$ cat src/rtl/btb_assoc.sv
// N-way set-associative branch target buffer with a registered one-cycle lookup,
// per-entry saturating direction counters, per-set round-robin replacement and a flush sweep.
module btb_assoc #(
    parameter int WAYS         = 2,
    parameter int SETS         = 16,
    parameter int TAG_WIDTH    = 9,
    parameter int PC_WIDTH     = 13,
    parameter int TARGET_WIDTH = 32,
    parameter int CTR_WIDTH    = 2
) (
    input  logic                    clk,
    input  logic                    rst,
    input  logic                    lookup_valid,
    input  logic [PC_WIDTH-1:0]     lookup_pc,
    output logic                    resp_valid,
    output logic                    resp_hit,
    output logic [TARGET_WIDTH-1:0] resp_target,
    output logic                    resp_is_branch,
    output logic                    resp_is_jump,
    output logic                    resp_taken,
    input  logic                    upd_valid,
    input  logic [PC_WIDTH-1:0]     upd_pc,
    input  logic [TARGET_WIDTH-1:0] upd_target,
    input  logic                    upd_is_branch,
    input  logic                    upd_taken,
    input  logic                    flush,
    output logic                    busy
);
    localparam int IDX_W = $clog2(SETS);
    localparam int PTR_W = (WAYS > 1) ? $clog2(WAYS) : 1;
    localparam logic [CTR_WIDTH-1:0] CTR_WT  = CTR_WIDTH'(1) << (CTR_WIDTH - 1);
    localparam logic [CTR_WIDTH-1:0] CTR_WNT = CTR_WT - CTR_WIDTH'(1);
    localparam logic [CTR_WIDTH-1:0] CTR_MAX = {CTR_WIDTH{1'b1}};

    typedef enum logic [0:0] {IDLE, SWEEP} state_t;

    state_t                  state_q, state_d;
    logic [IDX_W-1:0]        sweep_q, sweep_d;

    logic [WAYS-1:0]         valid_q  [SETS];
    logic [PTR_W-1:0]        vptr_q   [SETS];
    logic [TAG_WIDTH-1:0]    tag_q    [SETS][WAYS];
    logic [TARGET_WIDTH-1:0] target_q [SETS][WAYS];
    logic                    isbr_q   [SETS][WAYS];
    logic [CTR_WIDTH-1:0]    ctr_q    [SETS][WAYS];

    logic                    resp_valid_q, resp_hit_q, resp_br_q, resp_jmp_q, resp_taken_q;
    logic                    resp_valid_d, resp_hit_d, resp_br_d, resp_jmp_d, resp_taken_d;
    logic [TARGET_WIDTH-1:0] resp_target_q, resp_target_d;

    logic [IDX_W-1:0]        l_idx, u_idx;
    logic [TAG_WIDTH-1:0]    l_tag, u_tag;
    logic [WAYS-1:0]         l_match, u_match, u_free;
    logic [PTR_W-1:0]        l_way, u_hit_way, u_free_way, u_way;
    logic                    u_hit, u_has_free, u_replace, upd_en;
    logic [CTR_WIDTH-1:0]    ctr_cur, ctr_new;

    assign l_idx = lookup_pc[IDX_W-1:0];
    assign l_tag = lookup_pc[PC_WIDTH-1:IDX_W];
    assign u_idx = upd_pc[IDX_W-1:0];
    assign u_tag = upd_pc[PC_WIDTH-1:IDX_W];

    generate
        for (genvar gi = 0; gi < WAYS; gi++) begin : g_match
            assign l_match[gi] = valid_q[l_idx][gi] && (tag_q[l_idx][gi] == l_tag);
            assign u_match[gi] = valid_q[u_idx][gi] && (tag_q[u_idx][gi] == u_tag);
            assign u_free[gi]  = !valid_q[u_idx][gi];
        end
    endgenerate

    // Descending scans leave the lowest matching / free way selected.
    always_comb begin
        l_way      = '0;
        u_hit_way  = '0;
        u_free_way = '0;
        for (int w = WAYS - 1; w >= 0; w--) begin
            if (l_match[w]) l_way      = PTR_W'(w);
            if (u_match[w]) u_hit_way  = PTR_W'(w);
            if (u_free[w])  u_free_way = PTR_W'(w);
        end
    end

    always_comb begin
        resp_valid_d  = lookup_valid;
        resp_hit_d    = 1'b0;
        resp_target_d = '0;
        resp_br_d     = 1'b0;
        resp_jmp_d    = 1'b0;
        resp_taken_d  = 1'b0;
        if (lookup_valid && (state_q == IDLE) && (|l_match)) begin
            resp_hit_d    = 1'b1;
            resp_target_d = target_q[l_idx][l_way];
            resp_br_d     = isbr_q[l_idx][l_way];
            resp_jmp_d    = !isbr_q[l_idx][l_way];
            resp_taken_d  = !isbr_q[l_idx][l_way] || ctr_q[l_idx][l_way][CTR_WIDTH-1];
        end
    end

    assign u_hit      = |u_match;
    assign u_has_free = |u_free;
    assign u_replace  = !u_hit && !u_has_free;
    assign u_way      = u_hit ? u_hit_way : (u_has_free ? u_free_way : vptr_q[u_idx]);
    assign upd_en     = upd_valid && (state_q == IDLE) && !flush;
    assign ctr_cur    = ctr_q[u_idx][u_way];

    always_comb begin
        ctr_new = ctr_cur;
        if (u_hit) begin
            if (upd_is_branch) begin
                if (upd_taken && (ctr_cur != CTR_MAX))   ctr_new = ctr_cur + 1'b1;
                else if (!upd_taken && (ctr_cur != '0))  ctr_new = ctr_cur - 1'b1;
            end
        end else begin
            ctr_new = (upd_taken || !upd_is_branch) ? CTR_WT : CTR_WNT;
        end
    end

    always_comb begin
        state_d = state_q;
        sweep_d = sweep_q;
        case (state_q)
            IDLE: begin
                if (flush) begin
                    state_d = SWEEP;
                    sweep_d = '0;
                end
            end
            SWEEP: begin
                sweep_d = sweep_q + 1'b1;
                if (sweep_q == IDX_W'(SETS - 1)) state_d = IDLE;
            end
            default: state_d = IDLE;
        endcase
    end

    always_ff @(posedge clk or posedge rst) begin
        if (rst) begin
            state_q <= IDLE;
            sweep_q <= '0;
        end else begin
            state_q <= state_d;
            sweep_q <= sweep_d;
        end
    end

    always_ff @(posedge clk or posedge rst) begin
        if (rst) begin
            for (int s = 0; s < SETS; s++) begin
                valid_q[s] <= '0;
                vptr_q[s]  <= '0;
            end
        end else if (state_q == SWEEP) begin
            valid_q[sweep_q] <= '0;
            vptr_q[sweep_q]  <= '0;
        end else if (upd_en) begin
            valid_q[u_idx][u_way] <= 1'b1;
            if (u_replace)
                vptr_q[u_idx] <= (vptr_q[u_idx] == PTR_W'(WAYS - 1)) ? '0 : vptr_q[u_idx] + 1'b1;
        end
    end

    // Payload storage carries no reset; valid bits alone qualify an entry.
    always_ff @(posedge clk) begin
        if (upd_en) begin
            tag_q[u_idx][u_way]    <= u_tag;
            target_q[u_idx][u_way] <= upd_target;
            isbr_q[u_idx][u_way]   <= upd_is_branch;
            ctr_q[u_idx][u_way]    <= ctr_new;
        end
    end

    always_ff @(posedge clk or posedge rst) begin
        if (rst) begin
            resp_valid_q  <= 1'b0;
            resp_hit_q    <= 1'b0;
            resp_target_q <= '0;
            resp_br_q     <= 1'b0;
            resp_jmp_q    <= 1'b0;
            resp_taken_q  <= 1'b0;
        end else begin
            resp_valid_q  <= resp_valid_d;
            resp_hit_q    <= resp_hit_d;
            resp_target_q <= resp_target_d;
            resp_br_q     <= resp_br_d;
            resp_jmp_q    <= resp_jmp_d;
            resp_taken_q  <= resp_taken_d;
        end
    end

    assign resp_valid     = resp_valid_q;
    assign resp_hit       = resp_hit_q;
    assign resp_target    = resp_target_q;
    assign resp_is_branch = resp_br_q;
    assign resp_is_jump   = resp_jmp_q;
    assign resp_taken     = resp_taken_q;
    assign busy           = (state_q == SWEEP);

endmodule

$ cat config.mk
export PLATFORM = asap7
export DESIGN_NAME = btb_assoc
export DESIGN_NICKNAME = d
export VERILOG_FILES = /design/src/rtl/btb_assoc.sv
export SDC_FILE = /design/constraint.sdc
export NUM_CORES = 1
export LEC_CHECK = 0
export BUFFER_PORTS_ARGS = -buffer_cell BUFx2_ASAP7_75t_R
export CAP_MARGIN = 25
export CORE_ASPECT_RATIO = 0.5
export CORE_UTILIZATION = 49
export CORNER = WC
export CTS_CLUSTER_SIZE = 20
export DETAILED_ROUTE_END_ITERATION = 6
export PLACE_DENSITY = 0.75
export SYNTH_ARGS = -nofsm -noshare
export SYNTH_HDL_FRONTEND = slang
export SYNTH_SLANG_ARGS = --single-unit
$ cat constraint.sdc
# times in ps, capacitances in fF
create_clock -name clk -period 830 [get_ports clk]
set_clock_uncertainty 20 [all_clocks]
set_input_delay 41.5 -clock clk [delete_from_list [all_inputs] [get_ports clk]]
set_output_delay 41.5 -clock clk [all_outputs]
set_load 1 [all_outputs]
==> results.json, run 1 <==
{
  "p_int_w": 0.003166,
  "pwr-share-comb_pct": 18.0,
  "ys.flop_type": "DFFHQNx1",
  "failed_checks": "negative setup slack",
  "start_util_pct": 49.17,
  "syn_inst": 9241,
  "pwr-share-clk_pct": 34.0,
  "die_height_um": 35.83,
  "wl_per_cell_um": 3.161,
  "final_common_cell": "DFFHQNx1",
  "grt.overflow.total": 0,
  "crit_fanout": 15,
  "cts.sinks": 1498,
  "critical_path.startpoint": "tag_q[14][16]",
  "cpPeakStageDelay_ps": 89,
  "synth_xor_area_share_pct": 0.2287,
  "outcome": "finished, violations left",
  "die_x_um": 69.67,
  "place_ws_ps": -40.75,
  "routed-wl-m3_mm": 14.48,
  "ys_ff_latch": 1498,
  "worstSetupPathType": "flop to flop",
  "place.gp.congestion": 0.6188,
  "cts-root-buf": "BUFx16f",
  "ys_async_sr_fraction_pct": 6.008,
  "ant_nets": 0,
  "critPathLaunchType": "flop",
  "utilization_pct": 52.57,
  "gr-usage-m2_pct": 35.41,
  "cp_num_buf_inv": 3,
  "busiest_layer": "M2",
  "place_hpwl_mm": 20.28,
  "insertion_delay_ps": 142,
  "clockBufferDepth": 3,
  "antennaDiodeCount": 0,
  "tritoncts": "built",
  "r2r_start": "tag_q[14][16]",
  "use_m4_pct": 3.991,
  "drt_iter0_drc": 2404,
  "endpoint_kind": "flop",
  "setup-violations-final": 9,
  "drive_above_1_share_pct": 30.78,
  "drc_errors": 0,
  "worstPathRequired_ps": 921,
  "rsz0062_at_grt": "yes",
  "grt_use_total_pct": 14.43,
  "m3_usage_pct": 28.61,
  "ys_types": 43,
  "critPathArrivalTime_ps": 924,
  "first_global_vias": 72680,
  "fin_crit_sh_pct": 100.3,
  "cts_buffers": 85,
  "holdCritPathClass": "input port to flop",
  "core_mm2": 0.002282,
  "num_rows": 125,
  "hold_start": "upd_taken",
  "n_fill_cell": 11130,
  "wl_mm": 31.18,
  "synth_compound_area_share_pct": 26.55,
  "fin_nets": 9524,
  "ios": 103,
  "fin_crit_ps": 832.3,
  "hold_viol": 0,
  "worstMarginPinSlew_ps": 293.0,
  "grt_max_degree": 96,
  "seqPwrFrac_pct": 48.0,
  "ys.warnings.count": 1,
  "worst_slack_ps": -2.308,
  "max_cap_violations": 0,
  "max-slew-margin-rel_pct": 8.446,
  "vias": 87080,
  "wl_m2_mm": 10.52,
  "powerDensity_mw_per_mm2": 3544,
  "viasPerCell": 8.829,
  "syn_to_final_growth_pct": 6.931,
  "fmax_ghz": 1.201,
  "drv_slew": 0,
  "path_clk_slew_ps": 23,
  "critPathTopFamily": "simple AND/OR/NAND/NOR gates",
  "worstPathCellList": "NAND2x1 -> OA211x2 -> OR2x2 -> AO32x1 -> OR5x1 -> OR4x1 -> OR3x1 -> OA211x2 -> BUFx3 -> NAND2x1 -> BUFx6f -> BUFx6f -> OA21x2",
  "grt_pass1_wl_mm": 44.68,
  "seq_area_frac_synth_pct": 39.64,
  "switching_share_pct": 25.14,
  "layout_common_cells": "DFFHQNx1, AO21x1, NAND2x1",
  "irDropWorstVdd_mv": 2.761,
  "dieArea_mm2": 0.002496,
  "p_switching_w": 0.001069,
  "m4_wirelength_mm": 5.388,
  "synth_comb_area_leader": "compound AO/OA/AOI/OAI gates",
  "drtPass1Iterations": 4,
  "postSynthAreaPerCell_um2": 0.1214,
  "synth-adder-area-share_pct": 0,
  "io_buffers": 102,
  "synth_area_mm2": 0.001122,
  "cts.htree.levels": 3,
  "synth-simple-area-share_pct": 23.90,
  "leakagePower_nw": 16130,
  "slowest_stage": "OA211x2"
}
[worst register-to-register path, stage delays in order (launching register included)]
cell,delay [ps]
DFFHQNx1,87
NAND2x1,18
OA211x2,55
OR2x2,44
AO32x1,50
OR5x1,72
OR4x1,72
OR3x1,65
OA211x2,90
BUFx3,50
NAND2x1,30
BUFx6f,43
BUFx6f,62
OA21x2,44
[power by group through the flow]
stage | clock (W) | sequential [W] | combinational, W
detailed placement | 0 | 0.00209 | 0.000739
floorplan | 0 | 0.00208 | 0.000633
global route | 0.00149 | 0.00205 | 0.000794
global placement | 0 | 0.00209 | 0.000733
finish | 0.00145 | 0.00204 | 0.000766
CTS | 0.00144 | 0.00204 | 0.000753
[routing by layer]
| metal | vias to the layer above | part of all wire [%] |
|---|---|---|
| M7 | - | 0.051 |
| M6 | 10 | 0.026 |
| M5 | 18 | 2.5 |
| M4 | 607 | 17 |
| M3 | 7904 | 46 |
| M2 | 47280 | 34 |
| M1 | 31260 | - |
[kinds of logic (layout without fill, tap and decap cells)]
logic type | count (synthesis) | count (layout)
AO/OA/AOI/OAI | 2930 | 2930
XOR/XNOR | 16 | 16
buffers and inverters | 1785 | 1941
flip-flops | 1498 | 1498
other | 1 | 90
AND/OR/NAND/NOR | 3011 | 3011
[metrics by stage]
| step | cell area (um^2) | TNS [ps] | instances | power (W) | hold WS [ps] |
|---|---|---|---|---|---|
| 3_5_place_dp | 1148 | -20637 | 9623 | 0.002832 | 50.66 |
| 5_1_grt | 1200 | -40.11 | 9863 | 0.004329 | 4.043 |
| 6_report | 1200 | -12.50 | 9863 | 0.004251 | 11.34 |
| 2_1_floorplan | 1126 | 0 | 9330 | 0.002714 | 2.643 |
| 4_1_cts | 1198 | 0 | 9854 | 0.004230 | 0.09831 |
| 3_3_place_gp | 1148 | -14150 | 9623 | 0.002825 | 50.77 |
[final cells by class]
| type | count | area, um^2 | area share, % |
|---|---|---|---|
| Multi-Input combinational cell | 5957 | 568.8 | 47.41 |
| Sequential cell | 1498 | 444.7 | 37.07 |
| Timing Repair Buffer | 947 | 90.73 | 7.563 |
| Clock buffer | 108 | 39.28 | 3.274 |
| Inverter | 880 | 38.77 | 3.232 |
| Tap cell | 377 | 10.99 | 0.9164 |
| Tie cell | 90 | 3.937 | 0.3282 |
| Clock inverter | 6 | 2.449 | 0.2042 |
[synthesized netlist by cell type, types with 90 or more instances]
cell type / count / area (um^2)
DFFHQNx1: 1408 / 410.6
AO21x1: 1294 / 113.2
NAND2x1: 1293 / 113.1
INVx1: 879 / 38.45
OA211x2: 854 / 99.61
BUFx2: 742 / 54.09
OA21x2: 598 / 61.03
AND3x1: 492 / 43.04
NOR2x1: 407 / 35.60
OR3x1: 298 / 26.07
AND2x2: 286 / 25.02
BUFx3: 135 / 11.81
DFFASRHQNx1: 90 / 34.12
[state kept, by name, summed over array words and instances (netlist names), 4 cells and up]
signal	count
target_q	1024
tag_q	288
ctr_q	64
isbr_q	32
resp_target	32
valid_q	32
vptr_q	16
sweep_q	4
[worst paths after layout]
path	endpoint	slack, ps	depth (start not counted)
worst max-delay path	target_q[3][18]	-2	13
worst min-delay path	ctr_q[15][2]	11	4
worst max register to register	target_q[3][18]	-2	13
worst min register to register	valid_q[30]	63	1
max in group asynchronous	resp_target[9]	683	6
min in group asynchronous	resp_target[28]	36	6
[what timing repair did]
action                     4_1_cts  5_1_grt
resized for setup                0       18
hold buffers                   117        0
setup endpoints to repair        0      472
hold endpoints to repair      1050        0
setup buffers                    0        9
Note: power is estimated with default switching activity, not from simulation.
==> inputs of run 2 (changes only) <==
--- a/config.mk
+++ b/config.mk
@@ -8,11 +8,11 @@
 export BUFFER_PORTS_ARGS = -buffer_cell BUFx2_ASAP7_75t_R
 export CAP_MARGIN = 25
 export CORE_ASPECT_RATIO = 0.5
-export CORE_UTILIZATION = 49
+export CORE_UTILIZATION = 45
 export CORNER = WC
 export CTS_CLUSTER_SIZE = 20
 export DETAILED_ROUTE_END_ITERATION = 6
-export PLACE_DENSITY = 0.75
+export PLACE_DENSITY = 0.71
 export SYNTH_ARGS = -nofsm -noshare
 export SYNTH_HDL_FRONTEND = slang
 export SYNTH_SLANG_ARGS = --single-unit
==> results.json, run 2 (synthesized netlist as in run 1, its figures left out) <==
{
  "start_util_pct": 45.29,
  "ant_nets": 0,
  "p_switching_w": 0.001070,
  "place_ws_ps": -38.79,
  "vias": 86660,
  "grt_use_total_pct": 13.31,
  "dp_cells": 9630,
  "worstPathRequired_ps": 922,
  "pwr-share-clk_pct": 34.1,
  "dieArea_mm2": 0.002709,
  "setup-violations-final": 13,
  "fin_nets": 9534,
  "clockBufferDepth": 3,
  "seqPwrFrac_pct": 47.9,
  "drc_errors": 0,
  "die_x_um": 72.61,
  "wl_m2_mm": 11.04,
  "regMostFlops": "target_q",
  "fin_crit_sh_pct": 100.4,
  "routed.top_layer": "M6",
  "place_area_mm2": 0.001149,
  "hold_depth": 3,
  "ios": 103,
  "grt_max_degree": 79,
  "insertion_delay_ps": 142,
  "worst_slack_ps": -3.416,
  "drtPass1Iterations": 6,
  "critPathLaunchType": "flop",
  "postLayoutCellArea_mm2": 0.001202,
  "cts.htree.levels": 3,
  "place_hpwl_mm": 20.55,
  "first_global_vias": 72190,
  "powerDensity_mw_per_mm2": 3546,
  "p_int_w": 0.003174,
  "top_regs": "target_q (1024), tag_q (288), ctr_q (64)",
  "worstMarginPinSlew_ps": 284.7,
  "failed_checks": "negative setup slack",
  "hold_start": "upd_target[29]",
  "holdCritPathClass": "input port to flop",
  "wl_per_cell_um": 3.165,
  "syn_to_final_growth_pct": 7.108,
  "layout_common_cells": "DFFHQNx1, AO21x1, NAND2x1",
  "rsz0062_at_grt": "yes",
  "cts-root-buf": "BUFx16f",
  "max-slew-margin-rel_pct": 11.04,
  "m4_wirelength_mm": 5.122,
  "switching_share_pct": 25.12,
  "hold_viol": 0,
  "largest_reg_flops": 1024,
  "cts_buffers": 85,
  "worstHoldEndpoint": "target_q[3][61]",
  "final_common_cell": "DFFHQNx1",
  "fin_crit_ps": 833.4,
  "r2r_start": "tag_q[6][17]",
  "pwr-share-comb_pct": 18.0,
  "viasPerCell": 8.761,
  "io_buffers": 102,
  "drive_above_1_share_pct": 30.91,
  "max_cap_violations": 0,
  "critPathArrivalTime_ps": 926,
  "utilization_pct": 48.50,
  "r2r_cells": 14,
  "tritoncts": "built",
  "leakagePower_nw": 16150,
  "n_fill_cell": 12070,
  "crit_fanout": 15,
  "worstSetupPathType": "flop to flop",
  "irDropWorstVdd_mv": 2.460,
  "antennaDiodeCount": 0,
  "core_mm2": 0.002477,
  "wl_mm": 31.31,
  "fmax_ghz": 1.200,
  "place.gp.congestion": 0.6355,
  "timing.rr.end": "target_q[11][47]",
  "path_clk_slew_ps": 21,
  "instances_no_fill": 9892,
  "drt_iter0_drc": 2470,
  "cts.sinks": 1498,
  "num_rows": 130,
  "drv_slew": 0,
  "die_height_um": 37.31,
  "grt.overflow.total": 0,
  "r2r_setup_slack_ps": -3,
  "routed-wl-m3_mm": 14.34,
  "grt_pass1_wl_mm": 44.70,
  "outcome": "finished, violations left",
  "endpoint_kind": "flop"
}
[run 2: changes by cell type in the layout (fill, tap and decap cells not counted), moves of 2 or more]
cell / change
AND3x1: -2
AND3x2: +2
BUFx2: -6
BUFx3: +3
BUFx4: +2
BUFx4f: +2
BUFx5: +3
BUFx6f: +11
[run 2: what timing repair did]
action,in CTS,in global routing
hold buffers,124,0
hold endpoints to repair,981,0
setup buffers,0,20
setup endpoints to repair,0,288
[run 2: per-layer routing]
| metal | vias up | track usage [%] |
|---|---|---|
| M1 | 31280 | - |
| M2 | 47440 | 33.36 |
| M7 | - | 0 |
| M5 | 12 | 2.140 |
| M3 | 7381 | 25.88 |
| M4 | 549 | 3.631 |
| M6 | 0 | 0 |
[run 2: cell type report]
type	instances	area (um^2)	area share (%)
Multi-Input combinational cell	5957	568.7	47.33
Sequential cell	1498	444.7	37.01
Timing Repair Buffer	957	92.12	7.666
Clock buffer	112	39.82	3.314
Inverter	880	38.77	3.226
Tap cell	392	11.43	0.9513
Tie cell	90	3.937	0.3276
Clock inverter	6	2.100	0.1747
[run 2: critical path: stages (launching register included)]
cell,delay (ps)
DFFHQNx1,84
NAND2x1,17
OA211x2,53
AO21x1,44
AO32x1,50
OR5x1,73
OR4x1,72
OR3x1,63
OA21x2,52
BUFx6f,39
OR4x1,70
BUFx6f,44
BUFx6f,45
NAND2x1,24
OA21x2,34
[run 2: power groups by stage]
stage	clock network (W)	registers, W	logic [W]
6_report	0.00145	0.00204	0.000767
3_3_place_gp	0	0.00209	0.000733
3_5_place_dp	0	0.00209	0.000738
5_1_grt	0.00150	0.00205	0.000795
2_1_floorplan	0	0.00208	0.000633
4_1_cts	0.00145	0.00204	0.000753
[run 2: stage by stage]
step           setup TNS, ps  hold WS, ps  total power (W)
6_report              -10.20        19.15         0.004261
3_3_place_gp           -9560        33.65         0.002825
4_1_cts                    0       0.9746         0.004239
3_5_place_dp          -18668        33.78         0.002831
5_1_grt               -221.3        5.330         0.004341
2_1_floorplan              0        2.643         0.002714
[run 2: worst max path at each step]
stage                     depth (start not counted)           from          endpoint  slack [ps]
after global routing                             14   tag_q[6][17]   target_q[4][34]         -10
after CTS                                        13  tag_q[13][16]      ctr_q[13][3]           2
after detailed placement                         15      upd_pc[0]      tag_q[0][10]         -39
after global placement                           15      upd_pc[0]      tag_q[0][13]         -29
final                                            14   tag_q[6][17]  target_q[11][47]          -3
after floorplan                                  16      upd_pc[1]      tag_q[13][1]          28
==> inputs of run 3 (changes only) <==
--- a/config.mk
+++ b/config.mk
@@ -5,6 +5,7 @@
 export SDC_FILE = /design/constraint.sdc
 export NUM_CORES = 1
 export LEC_CHECK = 0
+export ABC_AREA = 1
 export BUFFER_PORTS_ARGS = -buffer_cell BUFx2_ASAP7_75t_R
 export CAP_MARGIN = 25
 export CORE_ASPECT_RATIO = 0.5
==> results.json, run 3 <==
{
  "synth.most_common_cell": "AO21x1",
  "synthTopCellsByCount": "AO21x1, NOR2x1, DFFHQNx1, BUFx2, AOI21x1",
  "path_clk_slew_ps": 22,
  "syn_inst": 8635,
  "cts_buffers": 85,
  "clockBufferDepth": 3,
  "irDropWorstVdd_mv": 2.348,
  "dieArea_mm2": 0.002624,
  "powerDensity_mw_per_mm2": 4228,
  "routed-wl-m3_mm": 12.96,
  "timing.rr.end": "tag_q[15][16]",
  "critical_path.startpoint": "tag_q[15][8]",
  "ant_nets": 0,
  "syn_to_final_growth_pct": 6.664,
  "multiInputGateArea_um2": 560.2,
  "wl_mm": 27.96,
  "ys.warnings.count": 1,
  "seqCellArea_um2": 444.7,
  "num_rows": 128,
  "ys_types": 43,
  "synth_top_area_share_pct": 37.83,
  "ys_async_sr_fraction_pct": 6.008,
  "ios": 103,
  "r2r_setup_slack_ps": 25,
  "instances_no_fill": 9213,
  "layout_common_cells": "AO21x1, NOR2x1, DFFHQNx1",
  "worst_slack_ps": 24.52,
  "setup-violations-final": 0,
  "place_ws_ps": -5.579,
  "largest_reg_flops": 1024,
  "die_x_um": 71.45,
  "cts-root-buf": "BUFx16f",
  "wl_m2_mm": 10.81,
  "fin_crit_ps": 805.5,
  "dp_cells": 8945,
  "setup_tns_ps": 0,
  "io_buffers": 102,
  "worstMarginPinSlew_ps": 299.4,
  "rsz0062_at_grt": "no",
  "max_cap_violations": 0,
  "cts.sinks": 1498,
  "regMostFlops": "target_q",
  "grt.overflow.total": 0,
  "critPathLaunchType": "flop",
  "fin_crit_sh_pct": 97.05,
  "hold_viol": 0,
  "n_fill_cell": 11460,
  "grt_pass1_wl_mm": 40.58,
  "antennaDiodeCount": 0,
  "worstPathRequired_ps": 936,
  "place.gp.congestion": 0.5967,
  "core_mm2": 0.002398,
  "top_regs": "target_q (1024), tag_q (288), ctr_q (64)",
  "vias": 78910,
  "cts.htree.levels": 3,
  "drv_slew": 0,
  "ys_ff_latch": 1498,
  "place_hpwl_mm": 18.21,
  "holdCritPathClass": "input port to flop",
  "fin_nets": 8850,
  "postSynthAreaPerCell_um2": 0.1257,
  "insertion_delay_ps": 142,
  "max-slew-margin-rel_pct": 6.431,
  "grt_use_total_pct": 12.32,
  "outcome": "complete, no violations",
  "r2r_start": "tag_q[15][8]",
  "seq_area_frac_synth_pct": 40.97,
  "critPathCapture": "tag_q[15][16]",
  "crit_fanout": 24,
  "drt_iter0_drc": 1825,
  "tritoncts": "built",
  "first_global_vias": 67010,
  "yosysTopAreaCell": "DFFHQNx1",
  "yosys-top-cells-area": "DFFHQNx1, AO21x1, NOR2x1",
  "synth_area_mm2": 0.001085,
  "viasPerCell": 8.565,
  "leakagePower_nw": 14220,
  "die_height_um": 36.73,
  "critPathArrivalTime_ps": 912,
  "wl_per_cell_um": 3.035,
  "drive_above_1_share_pct": 12.94,
  "place_area_mm2": 0.001105,
  "ys.flop_type": "DFFHQNx1",
  "endpoint_kind": "flop",
  "m4_wirelength_mm": 3.651,
  "grt_max_degree": 88,
  "r2r_cells": 18,
  "worstSetupPathType": "flop to flop",
  "final_common_cell": "AO21x1",
  "fmax_ghz": 1.242,
  "postLayoutCellArea_mm2": 0.001158,
  "start_util_pct": 45.26,
  "drc_errors": 0,
  "drtPass1Iterations": 4
}
run 3: cell types whose count changed in the layout (fill, tap and decap cells not counted), moves of 92 or more:
cell | previous run | this run
AOI21x1 | 43 | 574
BUFx2 | 554 | 432
NOR2x1 | 407 | 1789
AND2x2 | 286 | 31
AO21x1 | 1293 | 2423
OAI21x1 | 88 | 180
NAND2x1 | 1292 | 265
OA211x2 | 854 | 2
AND3x1 | 490 | 75
OA21x2 | 598 | 130
INVx1 | 872 | 350
run 3: what timing repair did:
item | CTS | global route
endpoints found under the hold margin | 1187 | 0
hold buffers | 139 | 0
setup buffers | 0 | 0
run 3: power by group:
part / internal [W] / switching [W] / total, W / leakage, nW
sequential: 0.00219 / 0.000229 / 0.00242 / 4830
combinational: 0.000534 / 0.000471 / 0.00101 / 8480
clock: 0.000861 / 0.000595 / 0.00146 / 917
run 3: cell families after synthesis:
logic type,synth area share [%]
AO/OA/AOI/OAI,30.84
XOR/XNOR,0.2364
AND/OR/NAND/NOR,20.54
other,0.004030
buffers and inverters,7.405
flip-flops,40.97
run 3: area by class of cell:
class                           count  share of cell area (%)
Clock buffer                      122                   3.489
Clock inverter                      7                  0.1738
Inverter                          361                   1.408
Multi-Input combinational cell   5964                   48.39
Sequential cell                  1498                   38.41
Tap cell                          386                  0.9723
Tie cell                           90                  0.3401
Timing Repair Buffer              785                   6.811
run 3: layer usage:
layer,GRT usage (%),vias to the layer above,share of wire [%]
M1,-,29050,-
M2,31.72,44020,39
M3,24.17,5444,46
M4,2.525,391,13
M5,1.597,4,1.9
M6,0,0,0.0036
M7,0,-,0
run 3: worst min path at each step:
stage,startpoint,endpoint,slack [ps],cells after the start
3_5_place_dp,lookup_valid,resp_valid,39,1
4_1_cts,upd_target[31],target_q[14][63],2,5
2_1_floorplan,lookup_valid,resp_valid,3,0
6_report,upd_target[11],target_q[14][11],22,5
3_3_place_gp,lookup_valid,resp_valid,38,1
5_1_grt,upd_target[28],target_q[15][60],8,5
run 3: worst max-delay path, cell delays in order, from the launching register on:
cell	delay, ps
DFFHQNx1	103
INVx1	31
NAND2x1	21
INVx1	18
OAI21x1	16
AOI21x1	27
NOR2x1	24
NAND2x1	40
XOR2x2	52
NAND2x1	18
NOR2x1	29
AOI21x1	37
NOR2x2	45
INVx4	21
BUFx2	46
AND4x1	66
BUFx3	84
NOR2x1	35
AO21x1	38
run 3: stage by stage:
stage                     utilization, %  hold WS (ps)  total power [W]
after global placement             46.08         38.23         0.003456
after floorplan                        -         2.643         0.003340
after global routing               48.27         7.632         0.005004
final                              48.27         22.40         0.004895
after CTS                          48.27         1.980         0.004881
after detailed placement           46.08         38.53         0.003465
